`config.mk`:
```
export PLATFORM = asap7
export DESIGN_NAME = match_ctrl
export DESIGN_NICKNAME = d
export VERILOG_FILES = /design/src/rtl/match_ctrl.sv
export SDC_FILE = /design/constraint.sdc
export NUM_CORES = 1
export LEC_CHECK = 0
export ABC_AREA = 1
export BUFFER_PORTS_ARGS = -buffer_cell BUFx2_ASAP7_75t_R
export CAP_MARGIN = 20
export CORE_ASPECT_RATIO = 0.75
export CORE_MARGIN = 1
export CORE_UTILIZATION = 53
export CORNER = TC
export CTS_CLUSTER_DIAMETER = 10
export DETAILED_ROUTE_END_ITERATION = 10
export PLACE_DENSITY = 0.75
export SETUP_SLACK_MARGIN = 2.0
export SLEW_MARGIN = 20
export SYNTH_ARGS = -nofsm -noshare
export SYNTH_HDL_FRONTEND = slang
export SYNTH_SLANG_ARGS = --single-unit
```
`constraint.sdc`:
```
# times in ps, capacitances in fF
create_clock -name clk -period 405 [get_ports clk]
set_clock_uncertainty 5 [all_clocks]
set_input_delay 20.25 -clock clk [delete_from_list [all_inputs] [get_ports clk]]
set_output_delay 20.25 -clock clk [all_outputs]
set_load 2 [all_outputs]
```
`src/rtl/match_ctrl.sv`:
```
// Rally/match sequencer for the pika-ball game: floor-touch detection, point award,
// win-by-N / score-cap match end, pause/freeze, serve-side tracking and abort-to-idle.
module match_ctrl #(
    parameter int unsigned COORD_W       = 12,
    parameter int unsigned SCORE_W       = 4,
    parameter int unsigned POINTS_TO_WIN = 7,
    parameter int unsigned WIN_BY        = 1,
    parameter int unsigned SCORE_CAP     = 15,
    parameter int unsigned COURT_MID     = 160,
    parameter int unsigned FLOOR_Y       = 220,
    parameter int unsigned BALL_H        = 30,
    parameter int unsigned START_CYCLES  = 100_000_000,
    parameter int unsigned SERVE_CYCLES  = 50_000_000
) (
    input  logic               clk,
    input  logic               reset_n,
    input  logic               run_n,
    input  logic               pause_req,
    input  logic [COORD_W-1:0] ball_x,
    input  logic [COORD_W-1:0] ball_y,
    output logic [1:0]         game_state,
    output logic               freeze,
    output logic [SCORE_W-1:0] player_score,
    output logic [SCORE_W-1:0] npc_score,
    output logic               point_pulse,
    output logic               point_winner,
    output logic               serve_side,
    output logic               match_winner
);

    localparam int unsigned MAX_CYCLES = (START_CYCLES > SERVE_CYCLES) ? START_CYCLES : SERVE_CYCLES;
    localparam int unsigned TIMER_W    = $clog2(MAX_CYCLES + 1);
    localparam int unsigned EXT_W      = COORD_W + 1;

    localparam logic [TIMER_W-1:0] START_LAST = TIMER_W'(START_CYCLES - 1);
    localparam logic [TIMER_W-1:0] SERVE_LAST = TIMER_W'(SERVE_CYCLES - 1);
    localparam logic [EXT_W-1:0]   BALL_H_EXT = EXT_W'(BALL_H);
    localparam logic [EXT_W-1:0]   FLOOR_EXT  = EXT_W'(FLOOR_Y);
    localparam logic [COORD_W-1:0] MID_X      = COORD_W'(COURT_MID);
    localparam logic [SCORE_W-1:0] TO_WIN     = SCORE_W'(POINTS_TO_WIN);
    localparam logic [SCORE_W-1:0] LEAD_MIN   = SCORE_W'(WIN_BY);
    localparam logic [SCORE_W-1:0] CAP        = SCORE_W'(SCORE_CAP);

    typedef enum logic [2:0] {
        S_IDLE,
        S_START,
        S_SERVE,
        S_PLAY,
        S_SCORE,
        S_CHECK,
        S_PAUSE,
        S_END
    } state_t;

    state_t               state, state_next;
    state_t               saved_state, saved_next;
    logic [TIMER_W-1:0]   timer, timer_next;

    logic [EXT_W-1:0]     ball_bottom_c;
    logic                 touch_c;
    logic                 award_npc_c;
    logic [SCORE_W-1:0]   player_lead_c;
    logic [SCORE_W-1:0]   npc_lead_c;
    logic                 player_win_c;
    logic                 npc_win_c;

    function automatic logic [1:0] state_code(input state_t s);
        case (s)
            S_SERVE:                  state_code = 2'd1;
            S_PLAY, S_SCORE, S_CHECK: state_code = 2'd2;
            S_END:                    state_code = 2'd3;
            default:                  state_code = 2'd0;
        endcase
    endfunction

    // Extra bit keeps ball_y + BALL_H from wrapping near the top of the coordinate range.
    assign ball_bottom_c = {1'b0, ball_y} + BALL_H_EXT;
    assign touch_c       = (ball_bottom_c >= FLOOR_EXT);
    assign award_npc_c   = (ball_x >= MID_X);

    // Win evaluation on the registered (already updated) scores.
    assign player_lead_c = (player_score > npc_score) ? (player_score - npc_score) : '0;
    assign npc_lead_c    = (npc_score > player_score) ? (npc_score - player_score) : '0;
    assign player_win_c  = ((player_score >= TO_WIN) && (player_lead_c >= LEAD_MIN)) ||
                           (player_score == CAP);
    assign npc_win_c     = ((npc_score >= TO_WIN) && (npc_lead_c >= LEAD_MIN)) ||
                           (npc_score == CAP);

    always_ff @(posedge clk or negedge reset_n) begin
        if (!reset_n) begin
            state       <= S_IDLE;
            saved_state <= S_IDLE;
            timer       <= '0;
        end else begin
            state       <= state_next;
            saved_state <= saved_next;
            timer       <= timer_next;
        end
    end

    // Next-state logic; abort beats every other transition.
    always_comb begin
        state_next = state;
        saved_next = saved_state;
        timer_next = timer;
        if ((state != S_IDLE) && run_n) begin
            state_next = S_IDLE;
            timer_next = '0;
        end else begin
            case (state)
                S_IDLE: begin
                    if (!run_n) begin
                        state_next = S_START;
                        timer_next = '0;
                    end
                end
                S_START: begin
                    if (timer == START_LAST) begin
                        state_next = S_SERVE;
                        timer_next = '0;
                    end else begin
                        timer_next = timer + TIMER_W'(1);
                    end
                end
                S_SERVE: begin
                    // Serve expiry wins over a pause request in the same cycle.
                    if (timer == SERVE_LAST) begin
                        state_next = S_PLAY;
                        timer_next = '0;
                    end else begin
                        timer_next = timer + TIMER_W'(1);
                        if (pause_req) begin
                            state_next = S_PAUSE;
                            saved_next = S_SERVE;
                        end
                    end
                end
                S_PLAY: begin
                    if (touch_c) begin
                        state_next = S_SCORE;
                        timer_next = '0;
                    end else if (pause_req) begin
                        state_next = S_PAUSE;
                        saved_next = S_PLAY;
                    end
                end
                S_SCORE: begin
                    state_next = S_CHECK;
                    timer_next = '0;
                end
                S_CHECK: begin
                    state_next = (player_win_c || npc_win_c) ? S_END : S_SERVE;
                    timer_next = '0;
                end
                S_PAUSE: begin
                    if (pause_req) begin
                        state_next = saved_state;
                    end
                end
                S_END: begin
                    state_next = S_END;
                end
                default: begin
                    state_next = S_IDLE;
                    timer_next = '0;
                end
            endcase
        end
    end

    // Registered outputs; strobes and flags line up with the state they describe.
    always_ff @(posedge clk or negedge reset_n) begin
        if (!reset_n) begin
            game_state   <= 2'd0;
            freeze       <= 1'b0;
            player_score <= '0;
            npc_score    <= '0;
            point_pulse  <= 1'b0;
            point_winner <= 1'b0;
            serve_side   <= 1'b0;
            match_winner <= 1'b0;
        end else begin
            point_pulse <= (state_next == S_SCORE);
            freeze      <= (state_next == S_PAUSE);
            if (state != S_PAUSE) begin
                game_state <= state_code(state);
            end
            if ((state == S_IDLE) || (state_next == S_IDLE)) begin
                player_score <= '0;
                npc_score    <= '0;
                point_winner <= 1'b0;
                serve_side   <= 1'b0;
                match_winner <= 1'b0;
            end else begin
                if (state_next == S_SCORE) begin
                    point_winner <= award_npc_c;
                    serve_side   <= award_npc_c;
                    if (award_npc_c) begin
                        if (npc_score < CAP) begin
                            npc_score <= npc_score + SCORE_W'(1);
                        end
                    end else begin
                        if (player_score < CAP) begin
                            player_score <= player_score + SCORE_W'(1);
                        end
                    end
                end
                if ((state == S_CHECK) && (state_next == S_END)) begin
                    match_winner <= !player_win_c;
                end
            end
        end
    end

endmodule

```
* Word-level counts from Yosys, hierarchy flattened
Cells that the tools add are included.
** Word-level totals
- Input bits :: 28
- Bits in registers :: 47
- Output and inout port bits :: 15
** Operators by class
- Bitwise operators :: 1
- Reductions and logical operators :: 25
- Add/sub/neg operators :: 6
- Mux-type cells :: 35
- Equality and inequality tests :: 22
- $lt $le $gt $ge :: 10
** Operators by type and width (count)
- 27-bit 2-to-1 mux :: 5
- 27-bit case mux with 5 select lines :: 1
- 4-bit 2-to-1 mux :: 10
- 3-bit 2-to-1 mux :: 12
- 27-bit by 1-bit adder with 27-bit output, second input constant :: 1
- 27-bit by 26-bit == test with 1-bit output, second input constant :: 1
- 27-bit == test, second input constant :: 1
- 3-bit case mux with 8 select lines :: 1
- 3-bit == test, second input constant :: 7
- 12-bit by 5-bit adder with 13-bit output, second input constant :: 1
- 13-bit by 8-bit greater-or-equal comparator with 1-bit output, second input constant :: 1
- 12-bit by 8-bit greater-or-equal comparator with 1-bit output, second input constant :: 1
- 2-bit nonzero test :: 6
- 3-bit inequality test, second input constant :: 3
- 3-bit AND reduction :: 3
- 4-bit by 1-bit adder with 4-bit output, second input constant :: 2
- 4-bit == test, second input constant :: 2
- 4-bit by 1-bit greater-or-equal comparator with 1-bit output, second input constant :: 2
- 4-bit by 3-bit greater-or-equal comparator with 1-bit output, second input constant :: 2
- 4-bit > comparator :: 2
- 4-bit < comparator, second input constant :: 2
- 2-bit inequality test, second input constant :: 4
- 4-bit subtractor :: 2
- 3-bit by 2-bit == test with 1-bit output, second input constant :: 2
- other kinds (15) :: 25

* Logic depth before layout (Yosys ltp)
Gate-level depths: netlist of the first run.
- Depth in word-level cells :: 13
- Mapped depth :: 14

* Worst setup path after synthesis of the first run
No wires, ideal clock.
- Kind :: register to register
- Start :: reg timer[23]
- End :: reg timer[14]
- Cell stages (with the launch flop) :: 14
- Path slack :: 52.7 ps
- Buffers on the path :: 1
- Clock period less this slack :: 352.3 ps
- Data arrival time :: 327.0 ps
- Setup time :: 20.3 ps
- Required time :: 379.7 ps
- Path through :: DFFASRHQNx1 -> NOR2x2 -> NAND2x2 -> NOR2x2 -> NAND2x2 -> INVx2 -> AOI21x1 -> AOI21x1 -> AO21x1 -> BUFx3 -> NAND2x2 -> INVx2 -> AO21x1 -> NOR2x1
** On the way
- Cells in the longest elaborated chain, start to end :: 4
** Ends and longest elaborated chain
- from (decl) :: RTL line 57 : logic [TIMER_W-1:0] timer, timer_next;
- from (signal assigned) :: RTL line 97 : timer <= timer_next;
- 27-bit == test or 27-bit by 26-bit == test with 1-bit output (tied branches) :: RTL line 118, 127
- 27-bit 2-to-1 mux (on tied branches) :: RTL line 118, 127
- 27-bit case mux with 5 select lines (*) :: RTL line 110 : case (state)
- 27-bit 2-to-1 mux (*) :: RTL line 106 : if ((state != S_IDLE) && run_n) begin
Every way passes the cells marked *; elsewhere a longest branch is shown, timed or not.
A chain may end at the register's enable or synchronous reset.

* Worst setup path after layout of the first run
- Start :: reg timer[12]
- End :: reg player_score[3]
** On the way
- Cells in the longest elaborated chain, start to end :: 8
** Ends and longest elaborated chain
- 27-bit by 26-bit == test with 1-bit output or 27-bit == test (tied branches) :: RTL line 127, 118
- 3-bit 2-to-1 mux (on tied branches) :: RTL line 127, 118
- 3-bit case mux with 8 select lines (*) :: RTL line 110
- 3-bit 2-to-1 mux (*) :: RTL line 106
- net state_next[0] :: RTL line 55 : state_t state, state_next;
- 3-bit zero test :: RTL line 188 : if ((state == S_IDLE) || (state_next == S_IDLE)) begin
- 1-bit logical OR :: RTL line 188
- 2-bit by 1-bit inequality test with 1-bit output (no line) or 2-bit nonzero test (tied branches)
- 3-bit AND reduction (no line)
- to (signal assigned) :: RTL line 204 : player_score <= player_score + SCORE_W'(1);
- to (decl) :: RTL line 23 : output logic [SCORE_W-1:0] player_score,
The timed path passes the listed nets; every way through them passes the cells marked *.

==> impl_metrics.tcl, run 1 <==
set metrics [dict create \
    numCtsBuffers 5 \
    numPortBuffers 36 \
    r2r-end "player_score[3]$_DFFE_PN0P_" \
    p_per_area_nw_per_um2 7031 \
    hold_path_depth 5 \
    path_buf_inv 2 \
    p_leak_nw 43.42 \
    setup_slack_ps 26.95 \
    multi_input_area_um2 28.27 \
    area_growth_pct 14.51 \
    wire_per_inst_um 1.619 \
    die_y_um 10.45 \
    crit_path_frequent_cell "OAI21x1" \
    maxCapViolCount 0 \
    yosysTopAreaCell "DFFASRHQNx1" \
    ant_nets 0 \
    synth_seq_cells 46 \
    ys_types 37 \
    fp.dieArea_um2 138.6 \
    finalSetupViolCount 0 \
    htreeDepth 2 \
    post-cts-setup-buffers 0 \
    hp-class "in2reg" \
    ys_seq_area_share_pct 34.58 \
    post-route-drc-count 0 \
    layout_min_cycle_time_ps 378.1 \
    fillers 503 \
    rsz0062_at_grt "false" \
    rows 30 \
    tightest_slew_ps 203.6 \
    pin_count 43 \
    drtIter0Drc 99 \
    clock.fmax_mhz 2645 \
    clock_latency_ps 58 \
    slew_violations 0 \
    worst-endpoint-required_ps 440 \
    crit_type "reg2reg" \
    grt_max_degree 47 \
    relSlewSlack_pct 36.37 \
    hp-start "pause_req" \
    grt_pass1_wl_mm 1.477 \
    yosys_warnings 1 \
    wirelength_um 876 \
    min_to "freeze$_DFF_PN0_" \
    crit_fanout 7 \
    synthTopCellsByArea "DFFASRHQNx1 35%, OAI21x1 7.4%, NAND2x1 6.1%" \
    start_kind "register" \
    synth_area_per_cell_um2 0.1303 \
    synth_top_flop_cell "DFFASRHQNx1" \
    n_antenna_cell 0 \
    synth.cell_area_um2 50.43 \
    place_ws_ps 27.45 \
    start_util_pct 55.43 \
    ff2ff_setup_slack_ps 27 \
    cp_slowest_stage_delay_ps 79 \
    ys_top_cells_by_count "57 x INVx1, 46 x DFFASRHQNx1, 35 x NAND2x1" \
    synth_top_cell_area_share_pct 34.58 \
    r2r.worst_path.cells 12 \
    ys_async_sr_fraction_pct 100.0 \
    nets 509 \
    core_um2 90.98 \
    drive_above_1_share_pct 26.82 \
    crit_slowest_cell "DFFASRHQNx1" \
    grt_use_total_pct 8.070 \
    cts_tree "built" \
    drt_pass1_iterations 4 \
    cts_max_path_buffers 2 \
    cts_sinks 46 \
    crit_path_end_kind "register" \
    place_congestion 0.5520 \
    cp_top_family "simple AND/OR/NAND/NOR gates" \
    ir_drop_mv 3.563 \
    finalSetupTns_ps 0 \
    grt_pass1_vias 3266 \
    worstReg2RegStart "timer[12]$_DFFE_PN0P_" \
    vias 3525 \
    die_w_um 13.26 \
    arrival_ps 413 \
    synth.most_common_cell "INVx1" \
    finalCritPeriodShare_pct 93.35 \
    final_hold_viol_count 0 \
    cts-root-buf "BUFx4" \
    path_cells "NOR2x1, AND2x2, NAND2x2, NOR2x2, INVx2, NOR3x1, OAI21x1, AOI21x1, OAI21x1, INVx2, OR2x6, OAI21x1" \
    dp_hpwl_um 704.8 \
    synth_cells 387 \
    vias_per_cell 6.516 \
    clkSlewWorstSetupHoldPaths_ps 26 \
    status "complete, no violations" \
    grt_overflow 0 \
    regArea_um2 17.44 \
]
-- report_power, final --
group | switching [mW] | internal, mW
Combinational | 0.134 | 0.0750
Sequential | 0.0192 | 0.103
Clock | 0.0426 | 0.0318
-- registers in the layout (all words and copies together) (netlist names) --
| name | cells |
|---|---|
| freeze | 1 |
| game_state | 2 |
| match_winner | 1 |
| npc_score | 4 |
| player_score | 4 |
| point_pulse | 1 |
| saved_state | 2 |
| serve_side | 1 |
| state | 3 |
| timer | 27 |
-- placed cells by master (no fill, tap or decap), types with 6 or more instances in the layout --
master,count
AND2x2,17
AND3x1,26
AO21x1,19
AOI21x1,17
BUFx2,40
BUFx3,15
DFFASRHQNx1,46
INVx1,57
INVx2,11
NAND2x1,35
NAND2x2,10
NAND3x1,8
NOR2x1,32
NOR2x2,6
NOR3x1,6
OA21x2,6
OAI21x1,32
OAI22x1,6
TIEHIx1,46
XOR2x2,10
-- per-layer routing --
layer / vias to the layer above / routed length [µm] / track usage, %
M2: 1904 / 370 / 20.91
M7: - / 0 / 0
M4: 27 / 80 / 2.215
M6: 0 / 0 / 0
M3: 204 / 400 / 14.32
M5: 0 / 25 / 2.291
M1: 1390 / - / -
-- final cells by class --
class	count	share of cell area, %
multi-input combinational	257	48.95
sequential	46	30.19
timing repair buffer	55	7.321
inverter	70	5.706
tie	46	3.484
tap	60	3.030
clock buffer	6	1.187
clock inverter	1	0.1262
-- worst max path at each step --
stage	start	to	slack, ps	cells after the start
finish	timer[12]$_DFFE_PN0P_	player_score[3]$_DFFE_PN0P_	27	12
detailed placement	npc_score[0]$_DFFE_PN0P_	npc_score[2]$_DFFE_PN0P_	27	11
CTS	timer[12]$_DFFE_PN0P_	player_score[3]$_DFFE_PN0P_	29	12
global placement	npc_score[0]$_DFFE_PN0P_	npc_score[2]$_DFFE_PN0P_	32	11
global route	npc_score[0]$_DFFE_PN0P_	npc_score[0]$_DFFE_PN0P_	13	11
floorplan	timer[23]$_DFFE_PN0P_	timer[14]$_DFFE_PN0P_	53	13
-- logic make-up (layout without fill, tap and decap cells) --
group                     Yosys count  after routing  synth area share, %
other                               1             46              0.08673
DFF                                46             46                34.58
xor gates and xnor gates           11             11                3.498
AOI/OAI and AO/OA                  93             93                21.34
and+or+nand+nor                   153            153                31.22
buffers and inverters              83            132                9.280
-- metrics by stage --
step	std cells	total power, mW	utilization (%)	hold WS, ps	instance area, µm²
final	541	0.4060	63.48	6.490	57.75
after global routing	541	0.4226	63.48	8.250	57.75
after CTS	541	0.4081	63.48	5.484	57.75
after detailed placement	530	0.3337	62.32	45.58	56.70
after global placement	530	0.3313	62.32	46.10	56.70
after floorplan	432	0.3045	-	-5.913	52.40
-- timing repair --
item / in CTS / in global routing
hold buffers: 4 / 0
setup endpoints to repair: 0 / 0
hold endpoints to repair: 26 / 0
resized for setup: 0 / 0
-- worst register-to-register path, delay by kind of cell, from the launching register on --
family / cells / stage delay [ps]
AOI/OAI and AO/OA: 4 / 92
and+or+nand+nor: 6 / 144
buffers and inverters: 2 / 41
DFF: 1 / 79
Note: power is estimated with default switching activity, not from simulation.
==> run 2, diff against run 1 <==
- BUFFER_PORTS_ARGS: -buffer_cell BUFx2_ASAP7_75t_R -> default
- CTS_CLUSTER_SIZE: default -> 12
- DONT_BUFFER_PORTS: default -> 1
- PLACE_DENSITY: 0.75 -> 0.71
==> impl_metrics.tcl, run 2 (same netlist as run 1, synthesis figures left out) <==
set metrics [dict create \
    status "complete, no violations" \
    p_per_area_nw_per_um2 7345 \
    reg.largest.list "timer: 27 flops, npc_score: 4 flops, player_score: 4 flops" \
    area_growth_pct 9.974 \
    vias 3356 \
    finalCritPeriodShare_pct 93.65 \
    power_frac_seq_pct 30.9 \
    start_util_pct 55.43 \
    grt_max_degree 47 \
    regMostFlops "timer" \
    drt_pass1_iterations 2 \
    die_w_um 13.26 \
    worstReg2RegStart "timer[20]$_DFFE_PN0P_" \
    multi_input_area_um2 28.27 \
    dp_hpwl_um 673 \
    largest_reg_flops 27 \
    grt_pass1_wl_mm 1.448 \
    clkSlewWorstSetupHoldPaths_ps 27 \
    grt_use_total_pct 7.920 \
    pin_count 43 \
    cts-root-buf "BUFx4" \
    ant_nets 0 \
    wire_per_inst_um 1.683 \
    drive_above_1_share_pct 21.43 \
    core_um2 90.98 \
    critPathLaunch "timer[20]$_DFFE_PN0P_" \
    finalSetupViolCount 0 \
    grt_overflow 0 \
    cts_sinks 46 \
    vias_per_cell 6.606 \
    cts_tree "built" \
    clock_latency_ps 59 \
    final_common_cell "INVx1" \
    nets 475 \
    cp_slowest_stage_delay_ps 83 \
    n_antenna_cell 0 \
    ir_drop_mv 3.891 \
    p_comb_share_pct 47.6 \
    rsz0062_at_grt "false" \
    hp-start "run_n" \
    power.share.clock_pct 21.4 \
    numPortBuffers 0 \
    finalSetupTns_ps 0 \
    slew_violations 0 \
    htreeDepth 2 \
    hp-class "in2reg" \
    path_buf_inv 2 \
    rows 30 \
    numCtsBuffers 5 \
    cts_max_path_buffers 2 \
    crit_path_end_kind "register" \
    final_hold_viol_count 0 \
    cp_top_family "simple AND/OR/NAND/NOR gates" \
    grt_pass1_vias 3119 \
    p_int_mw 0.2128 \
    regArea_um2 17.44 \
    post-route-drc-count 0 \
    post-cts-setup-buffers 0 \
    p_leak_nw 40.34 \
    crit_slowest_cell "DFFASRHQNx1" \
    relSlewSlack_pct 36.68 \
    ctsHoldBuffers 8 \
    crit_type "reg2reg" \
    crit_path_frequent_cell "NOR2x1" \
    place_congestion 0.5507 \
    drtIter0Drc 94 \
    start_kind "register" \
    layout_min_cycle_time_ps 379.3 \
    crit_fanout 5 \
    clock.fmax_mhz 2636 \
    worst-endpoint-required_ps 442 \
    p_sw_share_pct 47.76 \
    maxCapViolCount 0 \
    place_area_um2 53.90 \
    most-common-layout-cells "57 x INVx1, 46 x DFFASRHQNx1, 46 x TIEHIx1" \
    fillers 514 \
    path_cells "NOR2x2, NAND2x2, NOR2x1, NAND2x1, NOR3x1, OAI21x1, NOR2x1, AOI21x1, BUFx2, BUFx3, NOR2x1, NAND3x1, NAND2x2, OAI21x1" \
    tightest_slew_ps 202.6 \
    fp.dieArea_um2 138.6 \
    arrival_ps 416 \
    die_y_um 10.45 \
    power.switching_mw 0.1946 \
    cts_resized 0 \
    final_area_um2 55.46 \
    wirelength_um 855 \
]
-- run 2: cell count changes in the layout (fill, tap and decap cells not counted), sizes merged --
| cell | before | now |
|---|---|---|
| BUF | 61 | 28 |
-- run 2: layout make-up --
type                            count  share of cell area, %
Sequential cell                    46                  31.44
Clock buffer                        7                  1.604
Tap cell                           60                  3.155
Tie cell                           46                  3.628
Inverter                           70                  5.941
Clock inverter                      1                 0.1577
Multi-Input combinational cell    257                  50.97
Timing Repair Buffer               21                  3.102
-- run 2: routing by layer --
| metal | wire length (µm) | part of all wire (%) | GRT usage [%] | vias to the layer above |
|---|---|---|---|---|
| M1 | - | - | - | 1323 |
| M2 | 370 | 43 | 20.28 | 1851 |
| M3 | 377 | 44 | 13.88 | 156 |
| M4 | 82 | 9.6 | 2.783 | 26 |
| M5 | 24 | 2.8 | 2.140 | 0 |
| M6 | 0 | 0 | 0 | 0 |
| M7 | 0 | 0 | 0 | - |
-- run 2: metrics by stage --
step / hold WS [ps] / utilization [%] / std cells / power, mW / setup WS, ps
global placement: -5.004 / 59.25 / 492 / 0.3156 / 26.97
global route: 0.4916 / 60.96 / 508 / 0.4246 / 8.757
CTS: 1.472 / 60.96 / 508 / 0.4099 / 25.85
floorplan: -5.913 / - / 432 / 0.3045 / 52.70
detailed placement: -5.100 / 59.25 / 492 / 0.3170 / 27.47
finish: 2.628 / 60.96 / 508 / 0.4074 / 25.71
-- run 2: power groups by stage --
stage / Combinational (mW) / Sequential (mW) / Clock (mW)
global placement: 0.187 / 0.128 / 0
floorplan: 0.188 / 0.117 / 0
finish: 0.194 / 0.126 / 0.0873
global route: 0.204 / 0.128 / 0.0930
detailed placement: 0.188 / 0.129 / 0
CTS: 0.195 / 0.126 / 0.0889
-- run 2: path summary, 6_finish.rpt --
path | slack, ps | cells past startpoint | endpoint
worst min-delay path | 3 | 3 | saved_state[1]$_DFFE_PN0P_
max in group asynchronous | 345 | 2 | timer[26]$_DFFE_PN0P_
min in group asynchronous | 8 | 2 | state[2]$_DFF_PN0_
worst max register to register | 26 | 14 | npc_score[0]$_DFFE_PN0P_
worst max-delay path | 26 | 14 | npc_score[0]$_DFFE_PN0P_
worst min register to register | 50 | 1 | saved_state[1]$_DFFE_PN0P_
-- run 2: worst min-delay path, cell delays in order --
cell     delay (ps)
BUFx2            18
OR5x1            31
OAI21x1          12
==> run 3, diff against run 2 <==
- ABC_AREA: 1 -> default
- clock period: 405 -> 400 ps (I/O delays scaled with it)
==> impl_metrics.tcl, run 3 <==
set metrics [dict create \
    status "complete, but fails checks" \
    violations "negative hold slack" \
    final_area_um2 49.38 \
    vias_per_cell 7.023 \
    grt_use_total_pct 8.473 \
    core_um2 77.16 \
    grt_max_degree 47 \
    cts-root-buf "BUFx2" \
    synth_top_cell_area_share_pct 41.82 \
    rows 28 \
    crit_slowest_cell "DFFASRHQNx1" \
    finalPower_mw 0.4141 \
    yosysTopAreaCell "DFFASRHQNx1" \
    pin_count 43 \
    maxCapViolCount 0 \
    slew_violations 0 \
    ys_top_cells_by_count "46 x DFFASRHQNx1, 30 x INVx1, 25 x OR3x1" \
    arrival_ps 426 \
    synth_area_per_cell_um2 0.1399 \
    synth_seq_cells 46 \
    clkSlewWorstSetupHoldPaths_ps 45 \
    cp_top_family "simple AND/OR/NAND/NOR gates" \
    wire_per_inst_um 1.790 \
    cts_sinks 46 \
    grt_pass1_wl_mm 1.303 \
    utilization_pct 64.00 \
    vias 3111 \
    place_congestion 0.5474 \
    drt_pass1_iterations 4 \
    hold_slack_ps -0.02980 \
    finalSetupViolCount 0 \
    p_int_mw 0.2318 \
    drtIter0Drc 93 \
    p_comb_share_pct 53.3 \
    path_cells "OR5x1, OR3x2, OR4x1, AO32x1, OA21x2, OR3x2, OR4x1, AOI221x1" \
    regMostFlops "timer" \
    die_w_um 12.24 \
    area_growth_pct 18.43 \
    fp.dieArea_um2 118.5 \
    fin_cells 443 \
    cp_slowest_stage_delay_ps 68 \
    synth.cell_area_um2 41.70 \
    power_frac_seq_pct 27.4 \
    power.switching_mw 0.1822 \
    reg.largest.list "timer: 27 flops, npc_score: 4 flops, player_score: 4 flops" \
    final_hold_viol_count 1 \
    drive_above_1_share_pct 29.97 \
    ir_drop_mv 4.312 \
    path_buf_inv 0 \
    dp_hpwl_um 589.6 \
    tightest_slew_ps 201.7 \
    grt_overflow 0 \
    synthTopCellsByArea "DFFASRHQNx1 42%, OR3x1 5.2%, AND2x2 5.0%" \
    p_sw_share_pct 44.01 \
    dp.cells 422 \
    ys_seq_area_share_pct 41.82 \
    synth_cells 298 \
    crit_type "reg2reg" \
    ant_nets 0 \
    p_leak_nw 38.22 \
    worst-endpoint-required_ps 431 \
    fillers 449 \
    yosys_warnings 1 \
    start_kind "register" \
    multi_input_area_um2 22.07 \
    crit_fanout 5 \
    clock_latency_ps 58 \
    cts_max_path_buffers 2 \
    n_antenna_cell 0 \
    clock.fmax_mhz 2536 \
    relSlewSlack_pct 36.97 \
    grt_pass1_vias 2810 \
    largest_reg_flops 27 \
    p_per_area_nw_per_um2 8385 \
    rsz0062_at_grt "true" \
    synth.most_common_cell "DFFASRHQNx1" \
    start_util_pct 54.04 \
    die_y_um 9.682 \
    htreeDepth 2 \
    synth_top_flop_cell "DFFASRHQNx1" \
    ff2ff_setup_slack_ps 6 \
    power.share.clock_pct 19.3 \
    wirelength_um 793 \
    finalSetupTns_ps 0 \
    numPortBuffers 0 \
    nets 414 \
    numCtsBuffers 5 \
    finalCritPeriodShare_pct 98.57 \
    layout_min_cycle_time_ps 394.3 \
    crit_path_end_kind "register" \
    place_area_um2 47.44 \
    ys_async_sr_fraction_pct 100.0 \
    most-common-layout-cells "46 x DFFASRHQNx1, 46 x TIEHIx1, 39 x BUFx3" \
    post-route-drc-count 0 \
    cts_tree "built" \
    hp-class "in2reg" \
    ys_types 33 \
    regArea_um2 17.44 \
]
## run 3: cell count changes after synthesis, sizes merged, moves of 11 or more
| cell | change |
|---|---|
| INV | -40 |
| NOR2 | -28 |
| NAND2 | -24 |
| OR3 | +22 |
| OAI21 | -18 |
| AOI21 | -14 |
| OR4 | +11 |
## run 3: kinds of logic after synthesis
logic type | count (synthesis) | synth area share [%]
other | 1 | 0.1049
AND/OR/NAND/NOR | 138 | 30.42
AO/OA/AOI/OAI | 58 | 17.13
XOR/XNOR | 14 | 5.385
flip-flops | 46 | 41.82
buffers and inverters | 41 | 5.140
## run 3: metal layers
metal | wire [µm] | up-vias | global-route usage (%)
M7 | 0 | - | 0
M5 | 25 | 0 | 2.432
M3 | 362 | 175 | 15.65
M6 | 0 | 0 | 0
M4 | 81 | 25 | 2.185
M2 | 323 | 1735 | 21.15
M1 | - | 1176 | -
## run 3: timing repair
item	in CTS	in global routing
hold buffers	7	0
hold endpoints to repair	55	0
gates resized for setup	0	0
pin swaps	2	7
setup buffers	2	4
endpoints found under the setup margin	3	4
## run 3: path summary, 6_finish.rpt
path,startpoint,to,depth (start not counted)
hold reg to reg,saved_state[1]$_DFFE_PN0P_,saved_state[1]$_DFFE_PN0P_,1
max in group asynchronous,reset_n,player_score[1]$_DFFE_PN0P_,2
setup reg to reg,timer[3]$_DFFE_PN0P_,npc_score[2]$_DFFE_PN0P_,8
hold / removal,run_n,match_winner$_DFFE_PN0P_,3
setup / recovery,timer[3]$_DFFE_PN0P_,npc_score[2]$_DFFE_PN0P_,8
min in group asynchronous,reset_n,timer[20]$_DFFE_PN0P_,2
## run 3: power by group through the flow
stage          clock (mW)  combinational, mW  sequential, mW
2_1_floorplan           0              0.163           0.122
3_3_place_gp            0              0.201           0.117
3_5_place_dp            0              0.203           0.117
4_1_cts            0.0806              0.218           0.114
5_1_grt            0.0842              0.231           0.114
6_report           0.0798              0.221           0.114
## run 3: cell type report
class,instances,share of cell area (%)
inverters,30,2.657
clock buffers,7,1.565
repair buffers,47,8.237
well taps,56,3.307
flip-flops and latches,46,35.31
multi-input cells,210,44.70
tie cells,46,4.074
clock inverters,1,0.1476
## run 3: metrics by stage
stage | setup WS (ps) | hold WS, ps
floorplan | -0.6346 | -6.163
global placement | 6.434 | -5.259
detailed placement | 4.313 | -5.353
CTS | 2.174 | 0.7501
global route | -0.9458 | 0.3971
finish | 5.712 | -0.02980
## run 3: worst min-delay path: stages
cell	delay, ps
BUFx2	22
OR3x1	28
AND3x1	16
